`src/rtl/inst_encoder_pkg.sv`:
```
// Shared encoding constants for the instruction encoder and the matching
// decoder. Kind codes select the request format; opcode constants are the
// fixed low bits placed in word[3:0]; the immediate widths are the signed
// field widths each format can carry.
package inst_encoder_pkg;

    // Request kinds
    localparam logic [2:0] KIND_RTYPE = 3'd0;
    localparam logic [2:0] KIND_ADDI  = 3'd1;
    localparam logic [2:0] KIND_LW    = 3'd2;
    localparam logic [2:0] KIND_SW    = 3'd3;
    localparam logic [2:0] KIND_BEQ   = 3'd4;
    localparam logic [2:0] KIND_BGT   = 3'd5;
    localparam logic [2:0] KIND_JAL   = 3'd6;

    // Base opcodes (word[3:0]); SW and JAL carry an immediate bit in word[3]
    localparam logic [3:0] OPC_ADDI   = 4'b0001;
    localparam logic [3:0] OPC_LW     = 4'b1001;
    localparam logic [2:0] OPC_SW_LO  = 3'b010;
    localparam logic [3:0] OPC_BEQ    = 4'b0011;
    localparam logic [3:0] OPC_BGT    = 4'b1011;
    localparam logic [2:0] OPC_JAL_LO = 3'b100;

    // Signed immediate field widths
    localparam int IMM_W_I = 4;   // ADDI / LW
    localparam int IMM_W_S = 5;   // SW
    localparam int IMM_W_B = 4;   // BEQ / BGT
    localparam int IMM_W_J = 9;   // JAL

    // True when the 16-bit two's complement value fits in a signed field of
    // 'width' bits: every bit from width-1 upward must equal the sign bit.
    function automatic logic imm_fits(input logic [15:0] imm, input int width);
        logic ok;
        ok = 1'b1;
        for (int i = 0; i < 16; i++) begin
            if ((i >= width - 1) && (imm[i] != imm[15]))
                ok = 1'b0;
        end
        return ok;
    endfunction

    // RTYPE opcodes whose low three bits collide with the I/S/B/J formats
    function automatic logic rtype_opc_reserved(input logic [3:0] opc);
        return (opc[2:0] >= 3'b001) && (opc[2:0] <= 3'b100);
    endfunction

endpackage

```
`src/rtl/inst_fifo2.sv`:
```
// Two-entry first-in first-out buffer with valid/ready on both sides.
// Ports:
//   clk, rst_n             clock, asynchronous active-low reset (empties FIFO)
//   wr_valid/wr_ready/wr_data   write side; wr_ready = not full
//   rd_valid/rd_ready/rd_data   read side; rd_data is the head entry
module inst_fifo2 #(
    parameter int DATA_W = 16
) (
    input  logic              clk,
    input  logic              rst_n,
    input  logic              wr_valid,
    output logic              wr_ready,
    input  logic [DATA_W-1:0] wr_data,
    output logic              rd_valid,
    input  logic              rd_ready,
    output logic [DATA_W-1:0] rd_data
);

    logic [DATA_W-1:0] mem_reg [2];
    logic              wr_ptr_reg;
    logic              rd_ptr_reg;
    logic [1:0]        count_reg;
    logic              wr_fire;
    logic              rd_fire;

    assign wr_ready = (count_reg != 2'd2);
    assign rd_valid = (count_reg != 2'd0);
    assign rd_data  = mem_reg[rd_ptr_reg];
    assign wr_fire  = wr_valid && wr_ready;
    assign rd_fire  = rd_valid && rd_ready;

    always_ff @(posedge clk or negedge rst_n) begin
        if (!rst_n) begin
            for (int i = 0; i < 2; i++)
                mem_reg[i] <= '0;
            wr_ptr_reg <= 1'b0;
            rd_ptr_reg <= 1'b0;
            count_reg  <= 2'd0;
        end else begin
            if (wr_fire) begin
                mem_reg[wr_ptr_reg] <= wr_data;
                wr_ptr_reg          <= ~wr_ptr_reg;
            end
            if (rd_fire)
                rd_ptr_reg <= ~rd_ptr_reg;
            // Push and pop together leave the occupancy unchanged
            case ({wr_fire, rd_fire})
                2'b10:   count_reg <= count_reg + 2'd1;
                2'b01:   count_reg <= count_reg - 2'd1;
                default: count_reg <= count_reg;
            endcase
        end
    end

endmodule

```
`src/rtl/inst_encoder.sv`:
```
// Instruction encoder: turns structured requests into 16-bit instruction
// words, rejects malformed requests, buffers words in a 2-entry FIFO and
// pairs each outgoing word with a sequential write address.
// Ports:
//   clk, rst_n        clock, asynchronous active-low reset
//   start, base_addr  reload address counter and clear error count
//   in_*              request handshake and fields
//   out_valid/out_ready/out_inst/out_addr   word output to instruction memory
//   err_pulse, err_cnt                      rejection flag and saturating count
module inst_encoder
    import inst_encoder_pkg::*;
#(
    parameter int ADDR_W = 8,
    parameter int ERR_W  = 8
) (
    input  logic              clk,
    input  logic              rst_n,
    input  logic              start,
    input  logic [ADDR_W-1:0] base_addr,
    input  logic              in_valid,
    output logic              in_ready,
    input  logic [2:0]        in_kind,
    input  logic [3:0]        in_opc,
    input  logic [3:0]        in_rd,
    input  logic [3:0]        in_rs1,
    input  logic [3:0]        in_rs2,
    input  logic [15:0]       in_imm,
    output logic              out_valid,
    input  logic              out_ready,
    output logic [15:0]       out_inst,
    output logic [ADDR_W-1:0] out_addr,
    output logic              err_pulse,
    output logic [ERR_W-1:0]  err_cnt
);

    localparam logic [ADDR_W-1:0] ADDR_ONE = 1;
    localparam logic [ERR_W-1:0]  ERR_ONE  = 1;
    localparam logic [ERR_W-1:0]  ERR_MAX  = '1;

    logic [15:0]       enc_inst;
    logic              enc_ok;
    logic              reject;
    logic              pop;
    logic [ADDR_W-1:0] addr_reg;
    logic [ERR_W-1:0]  err_cnt_reg;
    logic              err_pulse_reg;

    // Field placement mirrors the core's immediate-generation scheme
    always_comb begin
        enc_inst = '0;
        enc_ok   = 1'b0;
        case (in_kind)
            KIND_RTYPE: begin
                enc_inst = {in_rs2, in_rs1, in_rd, in_opc};
                enc_ok   = !rtype_opc_reserved(in_opc);
            end
            KIND_ADDI: begin
                enc_inst = {in_imm[3:0], in_rs1, in_rd, OPC_ADDI};
                enc_ok   = imm_fits(in_imm, IMM_W_I);
            end
            KIND_LW: begin
                enc_inst = {in_imm[3:0], in_rs1, in_rd, OPC_LW};
                enc_ok   = imm_fits(in_imm, IMM_W_I);
            end
            KIND_SW: begin
                // imm[0] rides in the top opcode bit
                enc_inst = {in_rs2, in_rs1, in_imm[4:1], in_imm[0], OPC_SW_LO};
                enc_ok   = imm_fits(in_imm, IMM_W_S);
            end
            KIND_BEQ: begin
                enc_inst = {in_rs2, in_rs1, in_imm[3:0], OPC_BEQ};
                enc_ok   = imm_fits(in_imm, IMM_W_B);
            end
            KIND_BGT: begin
                enc_inst = {in_rs2, in_rs1, in_imm[3:0], OPC_BGT};
                enc_ok   = imm_fits(in_imm, IMM_W_B);
            end
            KIND_JAL: begin
                // imm[8] rides in the top opcode bit
                enc_inst = {in_imm[7:4], in_imm[3:0], in_rd, in_imm[8], OPC_JAL_LO};
                enc_ok   = imm_fits(in_imm, IMM_W_J);
            end
            default: begin
                enc_inst = '0;
                enc_ok   = 1'b0;
            end
        endcase
    end

    // A rejected request still completes the handshake but never reaches the FIFO
    assign reject = in_valid && in_ready && !enc_ok;
    assign pop    = out_valid && out_ready;

    inst_fifo2 #(
        .DATA_W (16)
    ) u_fifo (
        .clk      (clk),
        .rst_n    (rst_n),
        .wr_valid (in_valid && enc_ok),
        .wr_ready (in_ready),
        .wr_data  (enc_inst),
        .rd_valid (out_valid),
        .rd_ready (out_ready),
        .rd_data  (out_inst)
    );

    // Address is stamped when a word leaves; start overrides the increment so
    // a coincident pop uses the old address and the next word gets base_addr.
    always_ff @(posedge clk or negedge rst_n) begin
        if (!rst_n)
            addr_reg <= '0;
        else if (start)
            addr_reg <= base_addr;
        else if (pop)
            addr_reg <= addr_reg + ADDR_ONE;
    end

    always_ff @(posedge clk or negedge rst_n) begin
        if (!rst_n) begin
            err_cnt_reg   <= '0;
            err_pulse_reg <= 1'b0;
        end else begin
            err_pulse_reg <= reject;
            if (start)
                err_cnt_reg <= '0;
            else if (reject && (err_cnt_reg != ERR_MAX))
                err_cnt_reg <= err_cnt_reg + ERR_ONE;
        end
    end

    assign out_addr  = addr_reg;
    assign err_pulse = err_pulse_reg;
    assign err_cnt   = err_cnt_reg;

endmodule
```
`config.mk`:
```
export PLATFORM = ihp-sg13g2
export DESIGN_NAME = inst_encoder
export DESIGN_NICKNAME = d
export VERILOG_FILES = /design/src/rtl/inst_encoder_pkg.sv /design/src/rtl/inst_fifo2.sv /design/src/rtl/inst_encoder.sv
export SDC_FILE = /design/constraint.sdc
export NUM_CORES = 1
export LEC_CHECK = 0
export BUFFER_PORTS_ARGS = -buffer_cell sg13g2_buf_2
export CAP_MARGIN = 25
export CORE_MARGIN = 22
export CORE_UTILIZATION = 59
export CTS_BUF_LIST = sg13g2_buf_16
export CTS_CLUSTER_SIZE = 6
export DETAILED_ROUTE_END_ITERATION = 7
export HOLD_SLACK_MARGIN = 0.06
export PLACE_DENSITY = 0.9
export SYNTH_ARGS = -nofsm -noshare
export SYNTH_HDL_FRONTEND = slang
export SYNTH_SLANG_ARGS = --single-unit
```
`constraint.sdc`:
```
create_clock -name clk -period 2.25 [get_ports clk]
set_input_delay 0.45 -clock clk [delete_from_list [all_inputs] [get_ports clk]]
set_output_delay 0.45 -clock clk [all_outputs]
set_load 0.01 [all_outputs]
```
==> results of run 1 <==
## report_power, final
group	switching, mW	internal [mW]
clock	0.265	0.585
combinational	0.244	0.316
sequential	0.0883	1.53
total	0.598	2.43
## layout make-up
cell class | instances | share of cell area [%]
Clock buffer | 9 | 6.03
Clock inverter | 3 | 0.241
Inverter | 15 | 1.21
Multi-Input combinational cell | 231 | 40.1
Sequential cell | 53 | 38.3
Timing Repair Buffer | 109 | 14.1
## tightest hold or removal path: stages, from the launching register on
cell,delay (ns)
dfrbpq_1,0.18
inv_1,0.03
a21oi_1,0.05
## cells by family after synthesis
group / after synthesis
buf+inv: 31
mux: 49
flops: 53
xor+xnor: 10
compound gates: 78
simple gates: 94
## final timing paths
path | from | end
worst max-delay path | in_kind[0] | u_fifo.mem_reg[11]
worst min-delay path | err_cnt[7] | err_cnt[7]
worst max register to register | err_cnt[0] | err_cnt[3]
worst min register to register | err_cnt[7] | err_cnt[7]
max in group asynchronous | rst_n | u_fifo.mem_reg[28]
min in group asynchronous | rst_n | out_addr[3]
## per-stage QoR
stage                     area [sq um]  instances
after CTS                         6770        420
after detailed placement          6350        408
after global placement            6350        408
after floorplan                   5550        315
final                             6770        420
after global routing              6770        420
## layout by cell type, fill, tap and decap left out
| cell type | instances |
|---|---|
| dfrbpq_1 | 53 |
| nor3_1 | 1 |
| or4_1 | 1 |
| buf_1 | 26 |
| o21ai_1 | 29 |
| a21oi_2 | 1 |
| buf_8 | 1 |
| nor3_2 | 2 |
| and2_1 | 11 |
| mux2_1 | 49 |
| a21o_1 | 11 |
| inv_1 | 18 |
| buf_2 | 82 |
| and4_1 | 3 |
| nand4_1 | 5 |
| nand3_1 | 10 |
| buf_16 | 9 |
| nor2_1 | 11 |
| nor4_1 | 1 |
| a21oi_1 | 23 |
| nand2_1 | 23 |
| xor2_1 | 4 |
| nor2b_1 | 5 |
| nand3b_1 | 2 |
| a221oi_1 | 5 |
| or2_1 | 3 |
| and3_1 | 1 |
| nand2b_1 | 11 |
| xnor2_1 | 6 |
| or3_1 | 2 |
| a22oi_1 | 9 |
| nor4_2 | 2 |
## per-layer routing
layer	share of wire, %	up-vias	global-route usage (%)
Metal5	0.34	-	0
Metal2	52	1213	22.5
Metal4	7.1	5	0.878
Metal3	41	131	12.3
Metal1	-	1381	-
==> impl_metrics.env, run 1 <==
export IMPL_status="finished clean"
export IMPL_final_nets=467
export IMPL_fin_crit_sh_pct=81.9
export IMPL_synth_flop_cell="dfrbpq_1"
export IMPL_crit_slowest_cell="and3_1"
export IMPL_cp_top_family="simple AND/OR/NAND/NOR gates"
export IMPL_vias=2730
export IMPL_yosysTopAreaCellShare_pct=46.8
export IMPL_reg2reg_slack_ns=0.83
export IMPL_htree_num_levels=3
export IMPL_cts_setup_buffers=0
export IMPL_drtIter0Drc=223
export IMPL_synth_comb_area_leader="multiplexers"
export IMPL_port_buffer_count=82
export IMPL_routed_wl_metal4_um=884
export IMPL_report_final_slew_viol_count=0
export IMPL_hold_ws_ns=0.309
export IMPL_power_density_nw_per_um2=447
export IMPL_grt_setup_unrepaired="false"
export IMPL_crit_path_frequent_cell="buf_1"
export IMPL_insertedDiodeCount=0
export IMPL_cts_buffers=9
export IMPL_avgViaCountPerCell=6.50
export IMPL_reg2regPathDepth=7
export IMPL_ys_warn_count=1
export IMPL_setup_viol=0
export IMPL_syn_inst=315
export IMPL_arrival_ns=1.88
export IMPL_dr_wl_metal3_um=5110
export IMPL_cts_num_sinks=53
export IMPL_slew_headroom_pct=85.1
export IMPL_grt_use_total_pct=8.56
export IMPL_synth_top_area_cell="dfrbpq_1"
export IMPL_hold_depth=2
export IMPL_dr_pass1_iters=4
export IMPL_synth_seq_area_share_pct=46.8
export IMPL_die_h_um=141
export IMPL_ys_top_cells_by_count="dfrbpq_1 (53), mux2_1 (49), o21ai_1 (29), a21oi_1 (23), nand2_1 (23)"
export IMPL_drc=0
export IMPL_p_leak_nw=197
export IMPL_fp_coreArea_sq_um=9120
export IMPL_synth_simple_area_share_pct=15.9
export IMPL_syn_avg_cell_area_sq_um=17.6
export IMPL_clock_latency_ns=0.16
export IMPL_setup_tns_ns=0
export IMPL_ir_worst_vdd_v=0.00500
export IMPL_die_x_um=141
export IMPL_synth_compound_area_share_pct=14.3
export IMPL_multiInputGateArea_sq_um=2710
export IMPL_drv_fanout=0
export IMPL_cts_root_buf="buf_16"
export IMPL_antenna_left=0
export IMPL_clockBufferDepth=2
export IMPL_yosys_register_bits=53
export IMPL_finalPower_mw=3.03
export IMPL_synthMuxAreaShare_pct=16.0
export IMPL_yosys_cell_count_top_type="dfrbpq_1"
export IMPL_tightest_slew_ns=0.374
export IMPL_clkTransAtPathRegs_ns=0.02
export IMPL_io_pins=83
export IMPL_finalCriticalPeriod_ns=1.84
export IMPL_cp_max_fo=8
export IMPL_place_gp_congestion=0.524
export IMPL_drive_gt1_share_pct=23.1
export IMPL_hpwl_um=9980
export IMPL_largest_reg_flops=32
export IMPL_min_path_type="flip-flop to flip-flop"
export IMPL_wl_per_cell_um=29.8
export IMPL_n_tap_cell=0
export IMPL_slowest_delay_ns=0.32
export IMPL_netlist_area_sq_um=5550
export IMPL_placementRows=25
export IMPL_cts_tree="done"
export IMPL_endpoint_kind="flip-flop"
export IMPL_grt_ovfl_total=0
export IMPL_grt_pass1_wl_um=18800
export IMPL_netlist_top_cells_area="dfrbpq_1 (47%), mux2_1 (16%), o21ai_1 (4.7%)"
export IMPL_wl_metal2_um=6480
export IMPL_start_util_pct=60.9
export IMPL_holdBufCountCts=0
export IMPL_crit_required_ns=2.29
export IMPL_nFillCells=395
export IMPL_place_ws_ns=0.253
export IMPL_cp_depth=9
export IMPL_areaGrowthSynthToFinish_pct=22.0
export IMPL_finish_utilization_pct=74.3
export IMPL_final_setup_worst_slack_ns=0.408
export IMPL_syn_nets=363
export IMPL_max_freq_mhz=543
export IMPL_regArea_sq_um=2600
export IMPL_worst_path_buf_inv=3
export IMPL_path_cells="buf_2 > buf_1 > nand2b_1 > o21ai_1 > nor3_2 > a21o_1 > and3_1 > buf_1 > mux2_1"
export IMPL_start_kind="input pin"
export IMPL_synth_cell_type_count=32
export IMPL_antenna_found_initial=0
export IMPL_grt_max_degree=9
export IMPL_finalHoldViolations=0
export IMPL_worst_clock_skew_ns=0.00121
export IMPL_wl_um=12500
export IMPL_die_area_sq_um=19900
export IMPL_grt_pass1_vias=2760
export IMPL_path_class="input pin to flip-flop"
export IMPL_cts_resized_gates=0
export IMPL_synth_xor_area_share_pct=2.62
export IMPL_cap_violations=0
No activity file was read; power rests on OpenSTA's default activity.
==> inputs of run 2 (changes only) <==
- CORE_UTILIZATION: 59 -> 54
- PLACE_DENSITY: 0.9 -> 0.83
- clock period: 2.25 -> 1.7 ns (I/O delays scaled with it)
==> run 2 against run 1 <==
  * Clock power grew 33%
  * First-iteration DRC count fell by 14%
  * Sequential cell count unchanged
  * Critical path depth fell by 1
  * Cell area grew 0.83%
==> impl_metrics.env, run 2 (synthesis results as in run 1) <==
export IMPL_status="finished clean"
export IMPL_grt_pass1_vias=2757
export IMPL_hpwl_um=9470
export IMPL_cts_root_buf="buf_16"
export IMPL_crit_required_ns=1.74
export IMPL_grt_ovfl_total=0
export IMPL_finalCriticalPeriod_ns=1.51
export IMPL_n_tap_cell=0
export IMPL_avgViaCountPerCell=6.34
export IMPL_cts_buffers=9
export IMPL_cts_resized_gates=0
export IMPL_cts_tree="done"
export IMPL_cp_max_fo=8
export IMPL_power_density_nw_per_um2=586
export IMPL_antenna_left=0
export IMPL_wl_per_cell_um=28.3
export IMPL_switching_share_pct=19.5
export IMPL_place_gp_congestion=0.525
export IMPL_path_class="input pin to flip-flop"
export IMPL_wl_um=12000
export IMPL_die_area_sq_um=21100
export IMPL_clkTransAtPathRegs_ns=0.03
export IMPL_start_kind="input pin"
export IMPL_finalHoldViolations=0
export IMPL_clock_latency_ns=0.16
export IMPL_htree_num_levels=3
export IMPL_die_x_um=145
export IMPL_final_cells=423
export IMPL_final_common_cell="buf_2"
export IMPL_hold_path_endpoint="u_fifo.mem_reg[17]"
export IMPL_antenna_found_initial=0
export IMPL_largest_reg_flops=32
export IMPL_max_freq_mhz=661
export IMPL_drc=0
export IMPL_grt_pass1_wl_um=18600
export IMPL_vias=2682
export IMPL_hold_start="u_fifo.mem_reg[17]"
export IMPL_min_path_type="flip-flop to flip-flop"
export IMPL_final_nets=470
export IMPL_drtIter0Drc=191
export IMPL_insertedDiodeCount=0
export IMPL_endpoint_kind="flip-flop"
export IMPL_grt_setup_unrepaired="false"
export IMPL_dp_cells=411
export IMPL_share_seq_of_total_power_pct=53.3
export IMPL_clockBufferDepth=2
export IMPL_areaGrowthSynthToFinish_pct=23.0
export IMPL_clockPowerShare_pct=28.2
export IMPL_reg2regPathDepth=8
export IMPL_arrival_ns=1.56
export IMPL_fp_coreArea_sq_um=9950
export IMPL_grt_max_degree=9
export IMPL_drv_fanout=0
export IMPL_port_buffer_count=82
export IMPL_cts_setup_buffers=0
export IMPL_nFillCells=459
export IMPL_start_util_pct=55.8
export IMPL_dr_pass1_iters=4
export IMPL_worst_clock_skew_ns=0.00220
export IMPL_report_final_slew_viol_count=0
export IMPL_setup_viol=0
export IMPL_slew_headroom_pct=90.6
export IMPL_r2r_end="err_cnt[2]"
export IMPL_drive_gt1_share_pct=24.8
export IMPL_finalPower_mw=4.00
export IMPL_fin_crit_sh_pct=89.0
export IMPL_placementRows=26
export IMPL_tightest_slew_ns=0.236
export IMPL_layout_common_cells="buf_2 (88), dfrbpq_1 (53), mux2_1 (49), o21ai_1 (29)"
export IMPL_reg2reg_slack_ns=0.40
export IMPL_io_pins=83
export IMPL_reg2reg_from="err_cnt[0]"
export IMPL_power_frac_comb_pct=18.5
export IMPL_p_int_mw=3.22
export IMPL_setup_tns_ns=0
export IMPL_hold_depth=1
export IMPL_cts_num_sinks=53
export IMPL_p_sw_uw=779
export IMPL_ir_worst_vdd_v=0.00674
export IMPL_die_h_um=145
export IMPL_cap_violations=0
export IMPL_grt_use_total_pct=7.81
export IMPL_p_leak_nw=245
export IMPL_holdBufCountCts=0
## run 2: cell count changes in the layout (fill, tap and decap cells not counted), sizes merged
cell,delta
buf,+3
## run 2: worst max-delay path by stage
stage	slack, ns	start	end	cells past startpoint
floorplan	0.13	in_imm[8]	u_fifo.mem_reg[18]	7
global placement	0.12	in_imm[15]	u_fifo.mem_reg[7]	8
detailed placement	0.08	in_imm[15]	u_fifo.mem_reg[13]	8
CTS	0.20	in_imm[15]	u_fifo.mem_reg[7]	8
global route	0.12	in_imm[15]	u_fifo.mem_reg[7]	8
finish	0.19	in_imm[15]	u_fifo.mem_reg[13]	8
## run 2: power by group through the flow
stage                     sequential (mW)  clock (mW)  combinational, mW
after floorplan                      2.10           0              0.463
after detailed placement             2.15           0              0.744
after global routing                 2.15        1.18              0.811
final                                2.13        1.13              0.741
after CTS                            2.14        1.15              0.754
after global placement               2.13           0              0.735
## run 2: per-stage QoR
| stage | cell area, sq um | hold slack [ns] | util (%) | worst slack (ns) |
|---|---|---|---|---|
| finish | 6830 | 0.315 | 68.6 | 0.187 |
| global route | 6830 | 0.329 | 68.6 | 0.122 |
| CTS | 6830 | 0.314 | 68.6 | 0.198 |
| floorplan | 5550 | 0.297 | - | 0.128 |
| global placement | 6400 | 0.295 | 64.3 | 0.118 |
| detailed placement | 6400 | 0.308 | 64.3 | 0.0767 |
## run 2: metal layers
layer / wire length (um) / up-vias / GRT usage, %
Metal1: - / 1377 / -
Metal2: 6270 / 1200 / 20.9
Metal3: 4920 / 102 / 11.4
Metal4: 773 / 3 / 0.196
Metal5: 15 / - / 0
## run 2: worst max-delay path, stage by stage
cell	delay [ns]
buf_2	0.09
nor4_2	0.14
a22oi_1	0.16
nor3_2	0.18
a21o_1	0.18
and3_1	0.20
buf_8	0.12
mux2_1	0.16
## run 2: cell type report
type	count	area, sq um	area share (%)
repair buffers	112	1010	14.8
flip-flops and latches	53	2600	38.0
inverters	15	81.6	1.20
multi-input cells	231	2710	39.7
clock inverters	3	16.3	0.239
clock buffers	9	408	5.98
==> inputs of run 3 (changes only) <==
- CTS_BUF_LIST: sg13g2_buf_16 -> not set
==> run 3 against run 2 <==
  * Critical path type unchanged
  * Worst setup slack better by 0.13 ns
  * Core utilization down 2.8 points
  * Power decreased by 17%
  * Non-clock buffer count did not move
==> impl_metrics.env, run 3 (synthesis results as in run 1) <==
export IMPL_hold_depth=3
export IMPL_clkTransAtPathRegs_ns=0.05
export IMPL_reg2regPathDepth=8
export IMPL_cts_root_buf="buf_4"
export IMPL_wl_um=11800
export IMPL_dr_pass1_iters=4
export IMPL_layout_common_cells="buf_2 (88), dfrbpq_1 (53), mux2_1 (49), o21ai_1 (29)"
export IMPL_cp_max_fo=8
export IMPL_report_final_slew_viol_count=0
export IMPL_hold_path_endpoint="out_addr[2]"
export IMPL_worst_clock_skew_ns=0.00672
export IMPL_reg2reg_from="err_cnt[0]"
export IMPL_avgViaCountPerCell=6.33
export IMPL_r2r_end="err_cnt[2]"
export IMPL_die_x_um=145
export IMPL_hold_start="base_addr[2]"
export IMPL_largest_reg_flops=32
export IMPL_finalHoldViolations=0
export IMPL_holdBufCountCts=0
export IMPL_path_class="input pin to flip-flop"
export IMPL_wl_per_cell_um=27.9
export IMPL_grt_ovfl_total=0
export IMPL_tightest_slew_ns=0.241
export IMPL_final_common_cell="buf_2"
export IMPL_antenna_left=0
export IMPL_cp_top_family="simple AND/OR/NAND/NOR gates"
export IMPL_fin_crit_sh_pct=81.2
export IMPL_min_path_type="input pin to flip-flop"
export IMPL_cts_tree="done"
export IMPL_finalPower_mw=3.33
export IMPL_die_h_um=145
export IMPL_drtIter0Drc=200
export IMPL_areaGrowthSynthToFinish_pct=18.0
export IMPL_path_cells="buf_2 > nand3b_1 > nor2b_1 > o21ai_1 > a21o_1 > and3_1 > buf_8 > mux2_1"
export IMPL_use_metal3_pct=11.2
export IMPL_slew_headroom_pct=90.4
export IMPL_crit_slowest_cell="a21o_1"
export IMPL_ir_worst_vdd_v=0.00510
export IMPL_clock_latency_ns=0.24
export IMPL_cap_violations=0
export IMPL_endpoint_kind="flip-flop"
export IMPL_insertedDiodeCount=0
export IMPL_setup_viol=0
export IMPL_status="finished clean"
export IMPL_finalCriticalPeriod_ns=1.38
export IMPL_use_metal4_pct=0
export IMPL_cts_resized_gates=0
export IMPL_placementRows=26
export IMPL_arrival_ns=1.50
export IMPL_port_buffer_count=82
export IMPL_p_leak_nw=252
export IMPL_grt_util_metal2_pct=20.5
export IMPL_io_pins=83
export IMPL_antenna_found_initial=0
export IMPL_slowest_delay_ns=0.18
export IMPL_start_kind="input pin"
export IMPL_max_freq_mhz=724
export IMPL_drv_fanout=0
export IMPL_grt_pass1_vias=2723
export IMPL_grt_setup_unrepaired="false"
export IMPL_fp_coreArea_sq_um=9950
export IMPL_vias=2676
export IMPL_cts_num_sinks=53
export IMPL_start_util_pct=55.8
export IMPL_worst_path_buf_inv=2
export IMPL_busiest_layer="Metal2"
export IMPL_place_gp_congestion=0.525
export IMPL_n_tap_cell=0
export IMPL_hpwl_um=9470
export IMPL_final_nets=470
export IMPL_drc=0
export IMPL_grt_pass1_wl_um=18200
export IMPL_clockBufferDepth=2
export IMPL_setup_tns_ns=0
export IMPL_cts_setup_buffers=0
export IMPL_power_density_nw_per_um2=508
export IMPL_htree_num_levels=3
export IMPL_drive_gt1_share_pct=24.8
export IMPL_grt_max_degree=9
export IMPL_die_area_sq_um=21100
export IMPL_cts_buffers=9
export IMPL_reg2reg_slack_ns=0.38
export IMPL_crit_required_ns=1.82
export IMPL_grt_use_total_pct=7.63
## run 3: changes by cell type in the layout (fill, tap and decap cells not counted)
| cell | previous run | this run |
|---|---|---|
| buf_16 | 9 | 0 |
| buf_4 | 1 | 10 |
## run 3: per-layer routing
metal	up-vias	part of all wire [%]	wire [um]
Metal1	1379	-	-
Metal2	1209	55	6460
Metal3	88	42	4950
Metal4	0	3.3	393
Metal5	-	0	0
## run 3: layout make-up
| type | count | area, sq um |
|---|---|---|
| Inverter | 15 | 81.6 |
| Sequential cell | 53 | 2600 |
| Multi-Input combinational cell | 231 | 2710 |
| Clock inverter | 3 | 16.3 |
| Fill cell | 491 | 3400 |
| Clock buffer | 9 | 131 |
| Timing Repair Buffer | 112 | 1010 |
## run 3: worst reg2reg max path, delay by kind of cell, from the launching register on
family,cells,stage delay (ns)
AO/OA/AOI/OAI,3,0.24
flip-flops,1,0.25
buffers and inverters,2,0.26
AND/OR/NAND/NOR,3,0.44
## run 3: through the flow
stage	instance area (sq um)	cells	worst slack [ns]	hold slack, ns	utilization, %
5_1_grt	6550	423	0.252	0.244	65.8
3_3_place_gp	6400	411	0.118	0.295	64.3
2_1_floorplan	5550	315	0.128	0.297	-
6_report	6550	423	0.319	0.265	65.8
4_1_cts	6550	423	0.308	0.256	65.8
3_5_place_dp	6400	411	0.0767	0.308	64.3
## run 3: where the power goes
group	total (mW)	switching [mW]	internal, mW
sequential	2.12	0.106	2.01
combinational	0.739	0.316	0.423
clock	0.472	0.271	0.201
total	3.33	0.693	2.64
## run 3: how the worst max path moves through the flow
| stage | start | to | slack (ns) | depth (start not counted) |
|---|---|---|---|---|
| finish | in_kind[2] | u_fifo.mem_reg[2] | 0.32 | 8 |
| global route | u_fifo.rd_ptr_reg | out_inst[12] | 0.25 | 3 |
| floorplan | in_imm[8] | u_fifo.mem_reg[18] | 0.13 | 7 |
| detailed placement | in_imm[15] | u_fifo.mem_reg[13] | 0.08 | 8 |
| CTS | u_fifo.rd_ptr_reg | out_inst[15] | 0.31 | 3 |
| global placement | in_imm[15] | u_fifo.mem_reg[7] | 0.12 | 8 |
